===== src/rtl/sample_accum_pkg.sv =====
// Shared constants and the scale/saturate helper for sample_accum_decim.
// SAMPLE_ACCUM_ROUND_EN selects round-half-up ahead of the shift.
package sample_accum_pkg;

    localparam int SAMPLE_W   = 32;
    localparam int DROP_CNT_W = 8;
    localparam int SUM_MAX_W  = 64;

    // Callers sign-extend their sum to SUM_MAX_W bits.
    // The extra top bit keeps the rounding add from wrapping.
    function automatic logic signed [SAMPLE_W-1:0] sat_shift(
        input logic signed [SUM_MAX_W-1:0] sum,
        input int                          shift
    );
        logic signed [SUM_MAX_W:0] ext;
        logic signed [SUM_MAX_W:0] shf;
        logic signed [SUM_MAX_W:0] max_v;
        logic signed [SUM_MAX_W:0] min_v;
        max_v = 65'sd2147483647;
        min_v = -65'sd2147483648;
        ext   = {sum[SUM_MAX_W-1], sum};
`ifdef SAMPLE_ACCUM_ROUND_EN
        if (shift > 0) begin
            ext = ext + (65'sd1 <<< (shift - 1));
        end
`endif
        shf = ext >>> shift;
        if (shf > max_v) begin
            return max_v[SAMPLE_W-1:0];
        end else if (shf < min_v) begin
            return min_v[SAMPLE_W-1:0];
        end
        return shf[SAMPLE_W-1:0];
    endfunction

endpackage


===== src/rtl/sample_accum_decim_if.sv =====
// Sample-in / result-out bundle of sample_accum_decim.
// The slave modport is the decimator side; the master modport is its environment.
interface sample_accum_decim_if;
    import sample_accum_pkg::*;

    logic signed [SAMPLE_W-1:0]   in_data;
    logic                         in_valid;
    logic signed [SAMPLE_W-1:0]   out_data;
    logic                         out_valid;
    logic                         out_ready;
    logic                         overrun;
    logic        [DROP_CNT_W-1:0] drop_cnt;

    modport slave (
        input  in_data, in_valid, out_ready,
        output out_data, out_valid, overrun, drop_cnt
    );

    modport master (
        output in_data, in_valid, out_ready,
        input  out_data, out_valid, overrun, drop_cnt
    );

endinterface


===== src/rtl/sample_hold_reg.sv =====
// One-entry valid/ready holding register.
// A load arriving while full and not being drained is reported on o_dropped.
module sample_hold_reg
    import sample_accum_pkg::*;
(
    input  logic                       clk,
    input  logic                       rst,
    input  logic                       i_load,
    input  logic signed [SAMPLE_W-1:0] i_data,
    output logic signed [SAMPLE_W-1:0] o_data,
    output logic                       o_valid,
    input  logic                       i_ready,
    output logic                       o_dropped
);

    logic signed [SAMPLE_W-1:0] r_data_p1;
    logic                       r_vld_p1;
    logic                       w_accept;

    // The slot can take a new result when empty or when being drained this cycle.
    assign w_accept  = !r_vld_p1 || i_ready;
    assign o_dropped = i_load && !w_accept;

    always_ff @(posedge clk) begin
        if (rst) begin
            r_data_p1 <= '0;
            r_vld_p1  <= 1'b0;
        end else if (i_load && w_accept) begin
            r_data_p1 <= i_data;
            r_vld_p1  <= 1'b1;
        end else if (r_vld_p1 && i_ready) begin
            r_vld_p1  <= 1'b0;
        end
    end

    assign o_data  = r_data_p1;
    assign o_valid = r_vld_p1;

endmodule


===== src/rtl/sample_accum_decim.sv =====
// Integrate-and-dump decimator: sums DECIM samples, shifts, saturates to 32 bits.
// Define SAMPLE_ACCUM_ROUND_EN for round-half-up before the shift. ACC_W must be <= 64.
module sample_accum_decim
    import sample_accum_pkg::*;
#(
    parameter int DECIM = 8,
    parameter int SHIFT = 3,
    parameter int ACC_W = 40
) (
    input  logic                 clk,
    input  logic                 rst,
    sample_accum_decim_if.slave  bus
);

    localparam int CNT_W = $clog2(DECIM);

    logic signed [ACC_W-1:0]      r_acc_p0;
    logic        [CNT_W-1:0]      r_cnt_p0;
    logic signed [ACC_W-1:0]      w_sum_next;
    logic signed [SAMPLE_W-1:0]   w_result;
    logic                         w_dump;
    logic                         w_dropped;
    logic                         r_overrun;
    logic        [DROP_CNT_W-1:0] r_drop_cnt;

    // Stage 0: accumulate; the DECIM-th sample is folded into its own block.
    assign w_sum_next = r_acc_p0 + ACC_W'(bus.in_data);
    assign w_dump     = bus.in_valid && (r_cnt_p0 == CNT_W'(DECIM - 1));
    assign w_result   = sat_shift(SUM_MAX_W'(w_sum_next), SHIFT);

    always_ff @(posedge clk) begin
        if (rst) begin
            r_acc_p0 <= '0;
            r_cnt_p0 <= '0;
        end else if (bus.in_valid) begin
            if (w_dump) begin
                r_acc_p0 <= '0;
                r_cnt_p0 <= '0;
            end else begin
                r_acc_p0 <= w_sum_next;
                r_cnt_p0 <= r_cnt_p0 + CNT_W'(1);
            end
        end
    end

    // Stage 1: result holding register.
    sample_hold_reg u_hold (
        .clk       (clk),
        .rst       (rst),
        .i_load    (w_dump),
        .i_data    (w_result),
        .o_data    (bus.out_data),
        .o_valid   (bus.out_valid),
        .i_ready   (bus.out_ready),
        .o_dropped (w_dropped)
    );

    always_ff @(posedge clk) begin
        if (rst) begin
            r_overrun  <= 1'b0;
            r_drop_cnt <= '0;
        end else if (w_dropped) begin
            r_overrun <= 1'b1;
            if (r_drop_cnt != '1) begin
                r_drop_cnt <= r_drop_cnt + DROP_CNT_W'(1);
            end
        end
    end

    assign bus.overrun  = r_overrun;
    assign bus.drop_cnt = r_drop_cnt;

endmodule


===== src/flat_wrapper.sv =====
// flat-port wrapper written by rule: the top's interface ports become plain ports
module sample_accum_decim_flat import sample_accum_pkg::*;
#(
    parameter int DECIM = 8,
    parameter int SHIFT = 3,
    parameter int ACC_W = 40
)
  (clk, rst, bus_in_data, bus_in_valid, bus_out_ready, bus_out_data, bus_out_valid, bus_overrun, bus_drop_cnt);
  sample_accum_decim_if bus_i ();
  input  logic clk;
  input  logic rst;
  input wire logic [$bits(bus_i.in_data)-1:0] bus_in_data;
  input wire logic [$bits(bus_i.in_valid)-1:0] bus_in_valid;
  input wire logic [$bits(bus_i.out_ready)-1:0] bus_out_ready;
  output wire logic [$bits(bus_i.out_data)-1:0] bus_out_data;
  output wire logic [$bits(bus_i.out_valid)-1:0] bus_out_valid;
  output wire logic [$bits(bus_i.overrun)-1:0] bus_overrun;
  output wire logic [$bits(bus_i.drop_cnt)-1:0] bus_drop_cnt;
  assign bus_i.in_data = bus_in_data;
  assign bus_i.in_valid = bus_in_valid;
  assign bus_i.out_ready = bus_out_ready;
  assign bus_out_data = bus_i.out_data;
  assign bus_out_valid = bus_i.out_valid;
  assign bus_overrun = bus_i.overrun;
  assign bus_drop_cnt = bus_i.drop_cnt;
  sample_accum_decim #(.DECIM(DECIM), .SHIFT(SHIFT), .ACC_W(ACC_W)) u_core (.clk(clk), .rst(rst), .bus(bus_i));
endmodule

===== config.mk =====
export PLATFORM = asap7
export DESIGN_NAME = sample_accum_decim_flat
export DESIGN_NICKNAME = d
export VERILOG_FILES = /design/src/rtl/sample_accum_pkg.sv /design/src/rtl/sample_accum_decim_if.sv /design/src/rtl/sample_hold_reg.sv /design/src/rtl/sample_accum_decim.sv /design/src/flat_wrapper.sv
export SDC_FILE = /design/constraint.sdc
export NUM_CORES = 1
export LEC_CHECK = 0
export ABC_AREA = 0
export BUFFER_PORTS_ARGS = -buffer_cell BUFx2_ASAP7_75t_R
export CAP_MARGIN = 20
export CORE_UTILIZATION = 50
export CORNER = TC
export DETAILED_ROUTE_END_ITERATION = 10
export PLACE_DENSITY = 0.73
export SYNTH_ARGS = -nofsm -noshare
export SYNTH_HDL_FRONTEND = slang
export SYNTH_SLANG_ARGS = --single-unit

===== constraint.sdc =====
# times in ps, capacitances in fF
create_clock -name clk -period 670 [get_ports clk]
set_clock_uncertainty 5 [all_clocks]
set_input_delay 67 -clock clk [delete_from_list [all_inputs] [get_ports clk]]
set_output_delay 67 -clock clk [all_outputs]
set_load 2 [all_outputs]

==> impl_metrics.ini, run 1 <==
[outcome]
run_status = complete, no violations

[routing]
wl_per_cell_um = 2.19
vias = 7495
route.detailed.drc = 0
drt_iter0_drc = 162
wirelength_mm = 2.12
routed_via_density = 7.74
firstDrtPassIters = 4
postRouteAntennaNets = 0

[cts]
holdBufCountCts = 0
cts_tree = built
cts-root-buf = BUFx4
h-tree-depth = 3
cts_setup_buffers = 0
clockBufferDepth = 2
insertion_delay_ps = 68
postCtsResizedCells = 0
clock_sink_count = 85
clk_pin_slew_ps = 31
numCtsBuffers = 9

[critical_path]
worstPathArrival_ps = 605
critical_path.top_delay_family = compound AO/OA/AOI/OAI gates
required_ps = 715
critPathLaunchType = flop
cpMostUsedCell = INVx1
end_kind = flop
crit_buf_inv = 2
cp_max_fo = 31
timing_worst_setup_path_type = flop to flop
cp_slowest_cell = OA21x2
critPathMaxStageDelay_ps = 78
worstPathCellList = INVx1 -> AND2x2 -> FAx1 -> INVx1 -> MAJx2 -> AO221x1 -> AND3x1 -> AO221x2 -> AO21x2 -> AO22x2 -> OR4x1 -> AND5x1 -> OA21x2 -> AOI221x1

[yosys]
synthesis.area_um2 = 103
ys_warn_count = 1
ys_seq_area_share_pct = 24.1
synth_area_leader_cell = DFFHQNx1
yosysUniqueCellTypes = 50
synthArstFlopShare_pct = 0
synthFlopType = DFFHQNx1
synth_nets = 842
ys_seq_elements = 85
netlist.area_leader.share_pct = 24.1
syn_inst = 805
synth_area_leaders = DFFHQNx1, XNOR2x2, AND2x2
avgSynthCellArea_um2 = 0.128

[floorplan]
die_x_um = 16.3
fp-row-count = 52
pin_count = 78
die_area_um2 = 267
start_util_pct = 51.2
die-height_um = 16.3
coreArea_um2 = 201

[placement]
port_buffers = 77
dp_slack_ps = 109
placed_cell_area_um2 = 108
dpl.hpwl_mm = 1.59
place.gp.congestion = 0.572
placedCellCount = 952

[layout]
num_antenna_cells = 0
syn_to_final_growth_pct = 7.46
final_layout_size_suffix_gt1_share_pct = 47.0
nets = 896
final_common_cell = AND2x2
fin_util_pct = 55.1
final_cells = 968
final_area_um2 = 111
layout_common_cells = AND2x2, INVx1, DFFHQNx1

[timing]
setup_viol = 0
final-hold-violation-count = 0
period_share_pct = 83.6
rsz0062_at_grt = no
layout_setup_ws_ps = 110
max-slew-margin-rel_pct = 25.8
worst_pin_slew_ps = 237
whs_ps = 28.7
min_period_ps = 560
tns_ps = 0
fmax_mhz = 1780
slew_violations = 0

[global_route]
overflow = 0
grt_pass1_vias = 7078
grt_pass1_wl_mm = 3.38
track_usage_pct = 9.73
grt_max_degree = 44

[pwr]
power.density_nw_per_um2 = 4850
leakage_nw = 95.0
finalPower_mw = 0.537
ir_worst_vdd_v = 0.00185

[hold_path]
hp-class = primary input to flop

[run]
drv_cap = 0
## path summary, 6_finish.rpt
| check | slack (ps) | to | cells after the start | startpoint |
|---|---|---|---|---|
| setup reg to reg | 110 | u_core.u_hold.o_data[10] | 14 | u_core.r_acc_p0[0] |
| hold / removal | 29 | u_core.u_hold.o_valid | 3 | bus_out_ready |
| hold reg to reg | 49 | u_core.bus.overrun | 1 | u_core.bus.overrun |
| setup / recovery | 110 | u_core.u_hold.o_data[10] | 14 | u_core.r_acc_p0[0] |
## area by class of cell
cell class,instances,area (um2)
fill,1067,90.3
multi-input combinational,593,70.4
sequential,85,24.8
timing repair buffer,81,5.96
inverter,89,3.97
tap,104,3.03
clock buffer,11,1.47
clock inverter,5,0.977
## worst register-to-register path, delay by kind of cell, from the launching register on
kind | cells | stage delay (ps)
AOI/OAI and AO/OA | 6 | 264
adders and majority gates | 2 | 61
buffers and inverters | 2 | 33
DFF | 1 | 60
and+or+nand+nor | 4 | 118
## power breakdown
group	switching (mW)	internal [mW]
clock network	0.0628	0.0472
logic	0.119	0.128
registers	0.0146	0.164
total	0.197	0.340
## flip-flops by register name (all words and copies together) (netlist names)
register	flops
u_core.u_hold.o_valid	1
u_core.r_acc_p0	40
u_core.u_hold.o_data	32
u_core.r_cnt_p0	3
u_core.bus.drop_cnt	8
u_core.bus.overrun	1
## cell families (layout without fill, tap and decap cells)
| family | after synthesis | in the layout | share of synthesized area (%) |
|---|---|---|---|
| compound gates | 227 | 227 | 30.1 |
| xor+xnor | 76 | 76 | 11.9 |
| fa+ha+maj | 10 | 10 | 1.35 |
| buf+inv | 127 | 186 | 7.51 |
| flops | 85 | 85 | 24.1 |
| simple gates | 280 | 280 | 25.1 |
## metal layers
| metal | vias up | wire (um) | global-route usage [%] |
|---|---|---|---|
| M6 | 0 | 0 | 0 |
| M2 | 4157 | 852 | 22.3 |
| M4 | 50 | 176 | 2.44 |
| M3 | 345 | 1040 | 20.1 |
| M1 | 2943 | - | - |
| M5 | 0 | 52 | 2.16 |
| M7 | - | 0 | 0 |
## cell usage after synthesis, types with 4 or more instances
library cell / count
AND2x2: 89
NOR2x1: 20
AO32x1: 7
MAJx2: 9
OR3x1: 20
AND4x1: 13
AO21x1: 32
AO221x1: 10
INVx1: 85
OR4x1: 7
AOI221x1: 32
OA21x2: 32
AOI21x1: 10
XOR2x2: 14
BUFx6f: 5
AND3x1: 31
AO31x2: 4
AO22x1: 12
OAI22x1: 32
NOR3x1: 7
OAI21x1: 9
NAND2x1: 27
DFFHQNx1: 85
OR2x2: 52
BUFx2: 28
AOI22x1: 4
OA211x2: 23
OA22x2: 4
XNOR2x2: 59
Note: power is estimated with default switching activity, not from simulation.
==> run 2, diff against run 1 <==
Settings changed: PLACE_DENSITY 0.73 to 0.76.
Clock period 670 ps to 470 ps, I/O delays scaled along.
==> run 2 against run 1 <==
Net effect:
- the flow now finishes with violations (negative setup slack)
- global-route usage rose by 0.13 points
- routed wire length grew 0.90%
- maximum frequency up 14%
- final area up 2.7%
- cell count is 3.3% higher
- setup slack lost 130 ps
- die area unchanged
- sequential cell count is the same
- clock power rose by 45%
- worst hold slack got worse by 20 ps
- first-iteration DRC count is 13% lower
- critical path depth up 1
- critical path type unchanged
- highest routed layer unchanged
==> impl_metrics.ini, run 2 (synthesized netlist as in run 1, its figures left out) <==
[global_route]
overflow = 0
grt_max_degree = 44
grt_pass1_wl_mm = 3.40
track_usage_pct = 9.86
grt_pass1_vias = 6921

[layout]
seq_area_um2 = 24.8
final_cells = 1000
fin_util_pct = 56.5
final_common_cell = AND2x2
num_antenna_cells = 0
layout_common_cells = AND2x2, INVx1, DFFHQNx1
largest-register = u_core.r_acc_p0
final_layout_size_suffix_gt1_share_pct = 48.9
nets = 928
fillers = 1079
multiInputGateArea_um2 = 70.4
syn_to_final_growth_pct = 10.3
largest_reg_flops = 40

[cts]
numCtsBuffers = 9
clk_pin_slew_ps = 31
cts_tree = built
h-tree-depth = 3
cts-root-buf = BUFx4
insertion_delay_ps = 67
postCtsResizedCells = 0
clock_sink_count = 85
clockBufferDepth = 2

[floorplan]
coreArea_um2 = 201
die-height_um = 16.3
die_x_um = 16.3
fp-row-count = 52
pin_count = 78
die_area_um2 = 267
start_util_pct = 51.2

[hold_path]
hp-class = primary input to flop

[routing]
wirelength_mm = 2.14
firstDrtPassIters = 4
vias = 7531
route.detailed.drc = 0
postRouteAntennaNets = 0
routed_via_density = 7.53
wl_per_cell_um = 2.14
drt_iter0_drc = 141

[critical_path]
critical_path.top_delay_family = compound AO/OA/AOI/OAI gates
critPathLaunchType = flop
r2r_slack_ps = -23
crit_buf_inv = 3
end_kind = flop
cpMostUsedCell = INVx1
cp_slowest_cell = DFFHQNx1
timing_worst_setup_path_type = flop to flop
worstPathCellList = INVx1 -> AND2x2 -> FAx1 -> INVx1 -> MAJx2 -> AO221x1 -> AND3x1 -> AO221x2 -> AO21x2 -> AO22x2 -> OR5x1 -> OA31x2 -> BUFx3 -> OR2x2 -> AOI221x1
worstPathArrival_ps = 537
critPathMaxStageDelay_ps = 59
required_ps = 515
cp_max_fo = 7

[pwr]
ir_worst_vdd_v = 0.00278
power.density_nw_per_um2 = 6950
leakage_nw = 100

[timing]
rsz0062_at_grt = yes
layout_setup_ws_ps = -22.7
period_share_pct = 105
slew_violations = 0
final-hold-violation-count = 0
fmax_mhz = 2030
worst_pin_slew_ps = 180
setup_viol = 31
min_period_ps = 493
tns_ps = -615
max-slew-margin-rel_pct = 43.8

[run]
drv_cap = 0

[placement]
port_buffers = 77
dpl.hpwl_mm = 1.64
placedCellCount = 982
place.gp.congestion = 0.580
dp_slack_ps = -15.8

[outcome]
run_status = complete, but fails checks
violations = negative setup slack
==> run 2: worst reg2reg max path: stages (launching register included) <==
cell	delay (ps)
DFFHQNx1	59
INVx1	14
AND2x2	23
FAx1	25
INVx1	15
MAJx2	30
AO221x1	33
AND3x1	22
AO221x2	42
AO21x2	32
AO22x2	29
OR5x1	44
OA31x2	32
BUFx3	27
OR2x2	26
AOI221x1	16
==> run 2: per-stage QoR <==
stage          total power [mW]  hold WS (ps)  cell area, um2
6_report                  0.789          8.81             114
5_1_grt                   0.814          5.71             114
4_1_cts                   0.789          5.87             114
3_5_place_dp              0.634          50.9             111
3_3_place_gp              0.633          51.3             111
2_1_floorplan             0.585          47.2             103
==> run 2: per-layer routing <==
metal	global-route usage [%]	wire (um)	vias up
M1	-	-	3008
M2	23.4	869	4130
M3	19.9	1040	341
M4	1.95	171	52
M5	2.51	57	0
M6	0	0	0
M7	0	0	-
==> run 2: final timing paths <==
kind	start	endpoint	depth (start not counted)
hold reg to reg	u_core.bus.overrun	u_core.bus.overrun	1
setup reg to reg	u_core.r_acc_p0[0]	u_core.u_hold.o_data[12]	15
hold / removal	bus_out_ready	u_core.u_hold.o_valid	3
setup / recovery	u_core.r_acc_p0[0]	u_core.u_hold.o_data[12]	15
==> run 2: area by class of cell <==
type | instances | share of cell area (%)
multi-input combinational | 593 | 62.0
tap | 104 | 2.67
inverter | 89 | 3.49
clock buffer | 11 | 1.37
sequential | 85 | 21.8
timing repair buffer | 113 | 7.97
clock inverter | 5 | 0.668
==> run 2: what timing repair did <==
item / CTS / global route
setup endpoints to repair: 31 / 31
setup buffers: 2 / 0
pin swaps: 2 / 0
hold buffers: 0 / 0
gates cloned: 0 / 0
==> run 2: power breakdown <==
| group | internal [mW] | switching, mW |
|---|---|---|
| registers | 0.234 | 0.0180 |
| clock network | 0.0720 | 0.0881 |
| logic | 0.199 | 0.178 |
| total | 0.505 | 0.284 |
==> run 3, diff against run 2 <==
Settings changed: CORE_MARGIN from default to 1.2.
==> run 3 against run 2 <==
Net effect:
- the run still ends with negative setup slack unresolved
- first-iteration DRC count up 17%
- final area fell by 0.14%
- global-route usage is 0.58 points lower
- sequential cell count stayed put
- power shrank 2.1%
- maximum frequency up 0.31%
- sequential share of layout area hardly changed
- register-to-register slack gained 2 ps
- worst hold slack better by 0.24 ps
- largest power group unchanged
==> impl_metrics.ini, run 3 (synthesized netlist as in run 1, its figures left out) <==
[floorplan]
start_util_pct = 51.4
pin_count = 78
fp-row-count = 52
die_x_um = 16.7
die-height_um = 16.7
die_area_um2 = 280
coreArea_um2 = 200

[critical_path]
r2r_slack_ps = -21
r2r-start = u_core.r_acc_p0[0]
rr_worst_depth = 15
required_ps = 516
cp_max_fo = 10
worstPathArrival_ps = 537
cp-endpoint = u_core.u_hold.o_data[10]
timing_worst_setup_path_type = flop to flop
end_kind = flop
crit_start = u_core.r_acc_p0[0]
r2r-end = u_core.u_hold.o_data[10]
critPathLaunchType = flop

[layout]
final_area_um2 = 113
syn_to_final_growth_pct = 10.2
layout_common_cells = AND2x2, INVx1, DFFHQNx1
final_common_cell = AND2x2
final_cells = 998
largest-register = u_core.r_acc_p0
num_antenna_cells = 0
final_layout_size_suffix_gt1_share_pct = 48.8
nets = 927
largest_reg_flops = 40

[global_route]
grt_pass1_vias = 6922
grt_max_degree = 44
grt_pass1_wl_mm = 3.40
overflow = 0
track_usage_pct = 9.28

[cts]
cts_tree = built
clock_sink_count = 85
clk_pin_slew_ps = 29
insertion_delay_ps = 68
cts-root-buf = BUFx4
numCtsBuffers = 9
holdBufCountCts = 0
h-tree-depth = 3
clockBufferDepth = 2

[pwr]
internal_power_mw = 0.492
clock_power_share_pct = 18.6
leakage_nw = 99.7
finalPower_mw = 0.772
combPwrFrac_pct = 48.7
power.density_nw_per_um2 = 6810
p_switching_mw = 0.280
ir_worst_vdd_v = 0.00195
p_sw_share_pct = 36.3
p_seq_share_pct = 32.7

[routing]
wl_per_cell_um = 2.15
routed_via_density = 7.57
vias = 7551
route.detailed.drc = 0
postRouteAntennaNets = 0
firstDrtPassIters = 3
drt_iter0_drc = 165
wirelength_mm = 2.15

[timing]
final-hold-violation-count = 0
max-slew-margin-rel_pct = 45.1
rsz0062_at_grt = yes
min_period_ps = 491
fmax_mhz = 2040
whs_ps = 9.05
setup_viol = 31
worst_pin_slew_ps = 176
slew_violations = 0
layout_setup_ws_ps = -21.2
period_share_pct = 105

[run]
drv_cap = 0

[placement]
place.gp.congestion = 0.562
dpl.hpwl_mm = 1.66
port_buffers = 77
dp_slack_ps = -15.4
placed_cell_area_um2 = 111
placedCellCount = 981

[outcome]
violations = negative setup slack
run_status = complete, but fails checks

[hold_path]
hp-class = primary input to flop
==> run 3: power by group through the flow <==
| stage | combinational [mW] | clock (mW) | sequential [mW] |
|---|---|---|---|
| global placement | 0.367 | 0 | 0.262 |
| finish | 0.376 | 0.143 | 0.253 |
| floorplan | 0.327 | 0 | 0.257 |
| detailed placement | 0.369 | 0 | 0.262 |
| CTS | 0.375 | 0.145 | 0.253 |
| global route | 0.391 | 0.151 | 0.254 |
==> run 3: worst min path at each step <==
| stage | start | to | slack (ps) | cells past startpoint |
|---|---|---|---|---|
| after floorplan | u_core.bus.overrun | u_core.bus.overrun | 47 | 1 |
| after global placement | u_core.bus.overrun | u_core.bus.overrun | 49 | 1 |
| after detailed placement | u_core.bus.overrun | u_core.bus.overrun | 49 | 1 |
| after CTS | bus_out_ready | u_core.u_hold.o_valid | 7 | 3 |
| after global routing | bus_out_ready | u_core.u_hold.o_valid | 6 | 3 |
| final | bus_out_ready | u_core.u_hold.o_valid | 9 | 3 |
==> run 3: stage by stage <==
stage	utilization, %	TNS [ps]
2_1_floorplan	-	-351
3_3_place_gp	55.4	-314
3_5_place_dp	55.4	-429
4_1_cts	56.7	-478
5_1_grt	56.7	-946
6_report	56.7	-553
==> run 3: timing repair <==
action | CTS | global route
setup buffers | 1 | 0
gates cloned | 1 | 0
pin swaps | 2 | 0
resized for setup | 5 | 0
setup endpoints to repair | 31 | 31
==> run 3: worst max-delay path, stage by stage, from the launching register on <==
cell,delay [ps]
DFFHQNx1,58
INVx1,14
AND2x2,23
FAx1,25
INVx1,16
MAJx2,31
AO221x1,32
AND3x1,21
AO221x2,41
AO21x2,31
AO22x2,29
OR5x1,44
OA31x2,33
BUFx6f,25
OR2x2,25
AOI221x1,16
==> run 3: per-layer routing <==
metal  track usage, %  vias up  wire, um
M1                  -     3005         -
M2               22.1     4138       867
M3               18.4      359      1040
M4               2.05       49       184
M5               2.57        0        56
M6                  0        0         0
M7                  0        -         0
==> run 3: layout make-up <==
type / count / area, um2
clock buffers: 11 / 1.33
flip-flops and latches: 85 / 24.8
multi-input cells: 593 / 70.4
fillers: 1095 / 86.7
repair buffers: 112 / 9.03
clock inverters: 4 / 0.860
inverters: 89 / 3.97
well taps: 104 / 3.03
